===== src/rtl/register_file_if.sv =====
// Bus bundle for register_file: one write port and two independent read ports.
interface register_file_if #(
    parameter int unsigned WIDTH  = 8,
    parameter int unsigned ADDR_W = 3
) ();
    logic              we;
    logic [ADDR_W-1:0] waddr;
    logic [WIDTH-1:0]  wdata;
    logic              re_a;
    logic [ADDR_W-1:0] raddr_a;
    logic [WIDTH-1:0]  rdata_a;
    logic              rvalid_a;
    logic              re_b;
    logic [ADDR_W-1:0] raddr_b;
    logic [WIDTH-1:0]  rdata_b;
    logic              rvalid_b;

    modport master (
        output we, waddr, wdata,
        output re_a, raddr_a, re_b, raddr_b,
        input  rdata_a, rvalid_a, rdata_b, rvalid_b
    );

    modport slave (
        input  we, waddr, wdata,
        input  re_a, raddr_a, re_b, raddr_b,
        output rdata_a, rvalid_a, rdata_b, rvalid_b
    );
endinterface


===== src/rtl/register_file.sv =====
// 1W/2R register file with registered read data and per-port valid strobes.
// Define REGFILE_BYPASS_EN to forward same-cycle write data to a colliding read.
module register_file #(
    parameter int unsigned WIDTH  = 8,
    parameter int unsigned ADDR_W = 3
) (
    input  logic           clk,
    input  logic           reset,
    register_file_if.slave bus
);
    localparam int unsigned DEPTH = 1 << ADDR_W;

    logic [WIDTH-1:0] r_mem [DEPTH];
    logic [WIDTH-1:0] r_rdata_a;
    logic [WIDTH-1:0] r_rdata_b;
    logic             r_rvalid_a;
    logic             r_rvalid_b;
    logic [WIDTH-1:0] w_rd_a;
    logic [WIDTH-1:0] w_rd_b;

    // Read source selection; bypass returns the incoming write on an address match.
`ifdef REGFILE_BYPASS_EN
    assign w_rd_a = (bus.we && (bus.waddr == bus.raddr_a)) ? bus.wdata : r_mem[bus.raddr_a];
    assign w_rd_b = (bus.we && (bus.waddr == bus.raddr_b)) ? bus.wdata : r_mem[bus.raddr_b];
`else
    assign w_rd_a = r_mem[bus.raddr_a];
    assign w_rd_b = r_mem[bus.raddr_b];
`endif

    // Storage array
    always_ff @(posedge clk or negedge reset) begin
        if (!reset) begin
            r_mem <= '{default: '0};
        end else if (bus.we) begin
            r_mem[bus.waddr] <= bus.wdata;
        end
    end

    // Port A: data holds when idle, valid tracks the request
    always_ff @(posedge clk or negedge reset) begin
        if (!reset) begin
            r_rdata_a  <= '0;
            r_rvalid_a <= 1'b0;
        end else begin
            r_rvalid_a <= bus.re_a;
            if (bus.re_a) begin
                r_rdata_a <= w_rd_a;
            end
        end
    end

    // Port B mirrors port A
    always_ff @(posedge clk or negedge reset) begin
        if (!reset) begin
            r_rdata_b  <= '0;
            r_rvalid_b <= 1'b0;
        end else begin
            r_rvalid_b <= bus.re_b;
            if (bus.re_b) begin
                r_rdata_b <= w_rd_b;
            end
        end
    end

    assign bus.rdata_a  = r_rdata_a;
    assign bus.rvalid_a = r_rvalid_a;
    assign bus.rdata_b  = r_rdata_b;
    assign bus.rvalid_b = r_rvalid_b;
endmodule


===== src/flat_wrapper.sv =====
// flat-port wrapper written by rule: the top's interface ports become plain ports
module register_file_flat 
#(
    parameter int unsigned WIDTH  = 8,
    parameter int unsigned ADDR_W = 3
)
  (clk, reset, bus_we, bus_waddr, bus_wdata, bus_re_a, bus_raddr_a, bus_re_b, bus_raddr_b, bus_rdata_a, bus_rvalid_a, bus_rdata_b, bus_rvalid_b);
  register_file_if #(.WIDTH(WIDTH), .ADDR_W(ADDR_W)) bus_i ();
  input  logic clk;
  input  logic reset;
  input wire logic [$bits(bus_i.we)-1:0] bus_we;
  input wire logic [$bits(bus_i.waddr)-1:0] bus_waddr;
  input wire logic [$bits(bus_i.wdata)-1:0] bus_wdata;
  input wire logic [$bits(bus_i.re_a)-1:0] bus_re_a;
  input wire logic [$bits(bus_i.raddr_a)-1:0] bus_raddr_a;
  input wire logic [$bits(bus_i.re_b)-1:0] bus_re_b;
  input wire logic [$bits(bus_i.raddr_b)-1:0] bus_raddr_b;
  output wire logic [$bits(bus_i.rdata_a)-1:0] bus_rdata_a;
  output wire logic [$bits(bus_i.rvalid_a)-1:0] bus_rvalid_a;
  output wire logic [$bits(bus_i.rdata_b)-1:0] bus_rdata_b;
  output wire logic [$bits(bus_i.rvalid_b)-1:0] bus_rvalid_b;
  assign bus_i.we = bus_we;
  assign bus_i.waddr = bus_waddr;
  assign bus_i.wdata = bus_wdata;
  assign bus_i.re_a = bus_re_a;
  assign bus_i.raddr_a = bus_raddr_a;
  assign bus_i.re_b = bus_re_b;
  assign bus_i.raddr_b = bus_raddr_b;
  assign bus_rdata_a = bus_i.rdata_a;
  assign bus_rvalid_a = bus_i.rvalid_a;
  assign bus_rdata_b = bus_i.rdata_b;
  assign bus_rvalid_b = bus_i.rvalid_b;
  register_file #(.WIDTH(WIDTH), .ADDR_W(ADDR_W)) u_core (.clk(clk), .reset(reset), .bus(bus_i));
endmodule

===== config.mk =====
export PLATFORM = asap7
export DESIGN_NAME = register_file_flat
export DESIGN_NICKNAME = d
export VERILOG_FILES = /design/src/rtl/register_file_if.sv /design/src/rtl/register_file.sv /design/src/flat_wrapper.sv
export SDC_FILE = /design/constraint.sdc
export NUM_CORES = 1
export LEC_CHECK = 0
export ABC_AREA = 1
export BUFFER_PORTS_ARGS = -buffer_cell BUFx4_ASAP7_75t_R
export CORE_MARGIN = 1
export CORE_UTILIZATION = 55
export CORNER = BC
export DETAILED_ROUTE_END_ITERATION = 10
export PLACE_DENSITY = 0.87
export SLEW_MARGIN = 20
export SYNTH_ARGS = -nofsm -noshare
export SYNTH_HDL_FRONTEND = slang
export SYNTH_SLANG_ARGS = --single-unit

===== constraint.sdc =====
# times in ps, capacitances in fF
create_clock -name clk -period 110 [get_ports clk]
set_clock_uncertainty 15 [all_clocks]
set_input_delay 16.5 -clock clk [delete_from_list [all_inputs] [get_ports clk]]
set_output_delay 16.5 -clock clk [all_outputs]
set_load 5 [all_outputs]

==> flow_metrics.env <==
export IMPL_ys_ff_latch=82
export IMPL_gp_congestion=0.549
export IMPL_grt_m4_usage_pct=2.87
export IMPL_fillers=627
export IMPL_clock_fmax_mhz=6560
export IMPL_syn_area_um2=80.6
export IMPL_setup_slack_ps=-42.4
export IMPL_critPathLaunchType="flip-flop"
export IMPL_drv_cap=0
export IMPL_routed_wirelength_um=1820
export IMPL_drive_above_1_share_pct=43.3
export IMPL_grt_first_pass_wirelength_um=2910
export IMPL_numCtsBuffers=9
export IMPL_vias=6024
export IMPL_synthSimpleGateAreaFrac_pct=21.4
export IMPL_hold_viol=0
export IMPL_first_global_vias=5839
export IMPL_htreeDepth=3
export IMPL_post_synth_cell_area_avg_um2=0.143
export IMPL_cpPeakStageDelay_ps=45
export IMPL_first_iter_violations=122
export IMPL_root_buffer="BUFx4"
export IMPL_holdCritPathClass="input port to flip-flop"
export IMPL_ios=40
export IMPL_globalRouteOverflowTotal=0
export IMPL_rsz0062_at_grt="yes"
export IMPL_synth_comb_area_leader="compound AO/OA/AOI/OAI gates"
export IMPL_synthDistinctLibCells=23
export IMPL_tightestPinTransition_ps=82.6
export IMPL_final_area_um2=105
export IMPL_vias_per_cell=6.48
export IMPL_grt_max_degree=21
export IMPL_arrival_ps=121
export IMPL_detail_route_drc_violations=0
export IMPL_cts_buffer_depth=2
export IMPL_layout_min_cycle_time_ps=152
export IMPL_place_area_um2=97.4
export IMPL_worstPathCellList="INVx2, BUFx6f"
export IMPL_grtUsagem3_pct=25.9
export IMPL_relSlewSlack_pct=74.2
export IMPL_coreArea_um2=143
export IMPL_period_share_pct=139
export IMPL_regArea_um2=31.1
export IMPL_cts_tree="done"
export IMPL_report_final_slew_viol_count=0
export IMPL_io_buffers=39
export IMPL_clk_latency_ps=49
export IMPL_timing_setup_tns_ps=-1110
export IMPL_clock_sinks=82
export IMPL_die_width_um=14.1
export IMPL_antenna_left=0
export IMPL_path_class="flip-flop to output port"
export IMPL_syn2layout_area_growth_pct=30.3
export IMPL_die_area_um2=199
export IMPL_syn_inst=565
export IMPL_yosys_area_share_xor_xnor_pct=0
export IMPL_dp_hpwl_um=1360
export IMPL_yosysSeqAreaShare_pct=38.6
export IMPL_ir_drop_uv=8800
export IMPL_p_leak_nw=56.8
export IMPL_p_per_area_mw_per_mm2=36100
export IMPL_nets=858
export IMPL_multiInputGateArea_um2=40.5
export IMPL_layout_commonest_cell="OAI21x1"
export IMPL_violations="setup timing"
export IMPL_wire_per_inst_um=1.96
export IMPL_antenna_cells=0
export IMPL_worstSetupEndpointType="output port"
export IMPL_initial_core_util_pct=56.4
export IMPL_slowest_stage="DFFASRHQNx1"
export IMPL_setup_viol_count_final=44
export IMPL_use_m2_pct=25.6
export IMPL_ys_warnings_count=1
export IMPL_crit_fanout=2
export IMPL_drt_pass1_iterations=4
export IMPL_clk_pin_slew_ps=20
export IMPL_dieHeight_um=14.1
export IMPL_outcome="complete, but fails checks"
export IMPL_synth_fa_ha_area_share_pct=0
export IMPL_crit_required_ps=79
export IMPL_rows=44
export IMPL_grt_use_total_pct=11.8
export IMPL_layout_common_cells="OAI21x1 (152), BUFx3 (120), NAND2x1 (84)"
export IMPL_busiest_layer="M3"
export IMPL_synth_compound_area_share_pct=28.8
## routing by layer
layer,part of all wire [%],up-vias,wire [um]
M1,-,2268,-
M2,32,3325,585
M3,54,392,983
M4,12,39,217
M5,2.0,0,37
M6,0,0,0
M7,0,-,0
## stage by stage
stage	std cells	worst slack (ps)	power [mW]	utilization (%)	hold slack, ps
after floorplan	646	-15.9	2.35	-	-15.4
after global placement	854	-36.8	2.86	68.1	9.91
after detailed placement	854	-37.8	2.89	68.1	8.50
after CTS	929	-44.8	3.78	73.3	0.0186
after global routing	929	-47.1	3.90	73.5	0.297
final	929	-42.4	3.79	73.5	0.898
## sequential cells by signal, indices dropped and copies added, names as in the netlist
register             count
u_core.r_mem            64
u_core.bus.rdata_a       8
u_core.bus.rdata_b       8
u_core.bus.rvalid_a      1
u_core.bus.rvalid_b      1
## logic make-up (layout without fill, tap and decap cells)
logic type | count (synthesis) | in the layout
and+or+nand+nor | 186 | 186
buffers and inverters | 104 | 299
AOI/OAI and AO/OA | 192 | 192
DFF | 82 | 82
other | 1 | 82
## repair_timing
action / CTS / global route
gates cloned: 0 / 0
hold buffers: 31 / 1
endpoints found under the setup margin: 42 / 58
setup buffers: 28 / 13
resized for setup: 55 / 12
pin swaps: 44 / 21
hold endpoints to repair: 164 / 1
## synth_stat cells, drive strengths merged
library cell  instances  area [um2]
AND3                  7       0.612
TIEHI                 1      0.0437
DFFASRHQN            82        31.1
AOI21                16        1.87
AND2                 49        4.34
AOI211               16        2.80
OA21                  8       0.816
BUF                  45        6.33
OAI21               152        17.7
NAND2                96        9.04
OR2                  16        1.40
INV                  59        2.73
NOR2                 17        1.55
NAND3                 1       0.292
## power breakdown
part | internal, mW | total, mW | leakage, nW | switching [mW]
clock network | 0.327 | 0.726 | 1.30 | 0.399
logic | 0.852 | 1.65 | 45.9 | 0.795
registers | 1.24 | 1.42 | 9.59 | 0.174
total | 2.42 | 3.79 | 56.8 | 1.37
## area by class of cell
type | count | share of cell area [%]
clock buffer | 12 | 1.33
clock inverter | 4 | 0.278
tap | 88 | 2.44
inverter | 59 | 3.08
sequential | 82 | 29.6
tie | 82 | 3.41
timing repair buffer | 224 | 21.3
multi-input combinational | 378 | 38.5
## critical path: cells and delay by family, from the launching register on
kind | cells | cell delay (ps)
flip-flops | 1 | 45
buffers and inverters | 2 | 27
## final timing paths
path                            slack [ps]  cells past startpoint                                 to                         startpoint
worst min-delay path                   0.9                      6  u_core.bus.rdata_b[4]$_DFFE_PN0P_                           bus_re_b
worst max register to register         -22                      4  u_core.bus.rdata_a[2]$_DFFE_PN0P_        u_core.r_mem[2]$_DFFE_PN0P_
worst max-delay path                   -42                      2                     bus_rdata_a[3]  u_core.bus.rdata_a[3]$_DFFE_PN0P_
worst min register to register          27                      1       u_core.r_mem[61]$_DFFE_PN0P_       u_core.r_mem[61]$_DFFE_PN0P_
min in group asynchronous               12                      5       u_core.r_mem[47]$_DFFE_PN0P_                              reset
max in group asynchronous               10                      6       u_core.r_mem[24]$_DFFE_PN0P_                              reset
(Power assumes the default switching activity.)
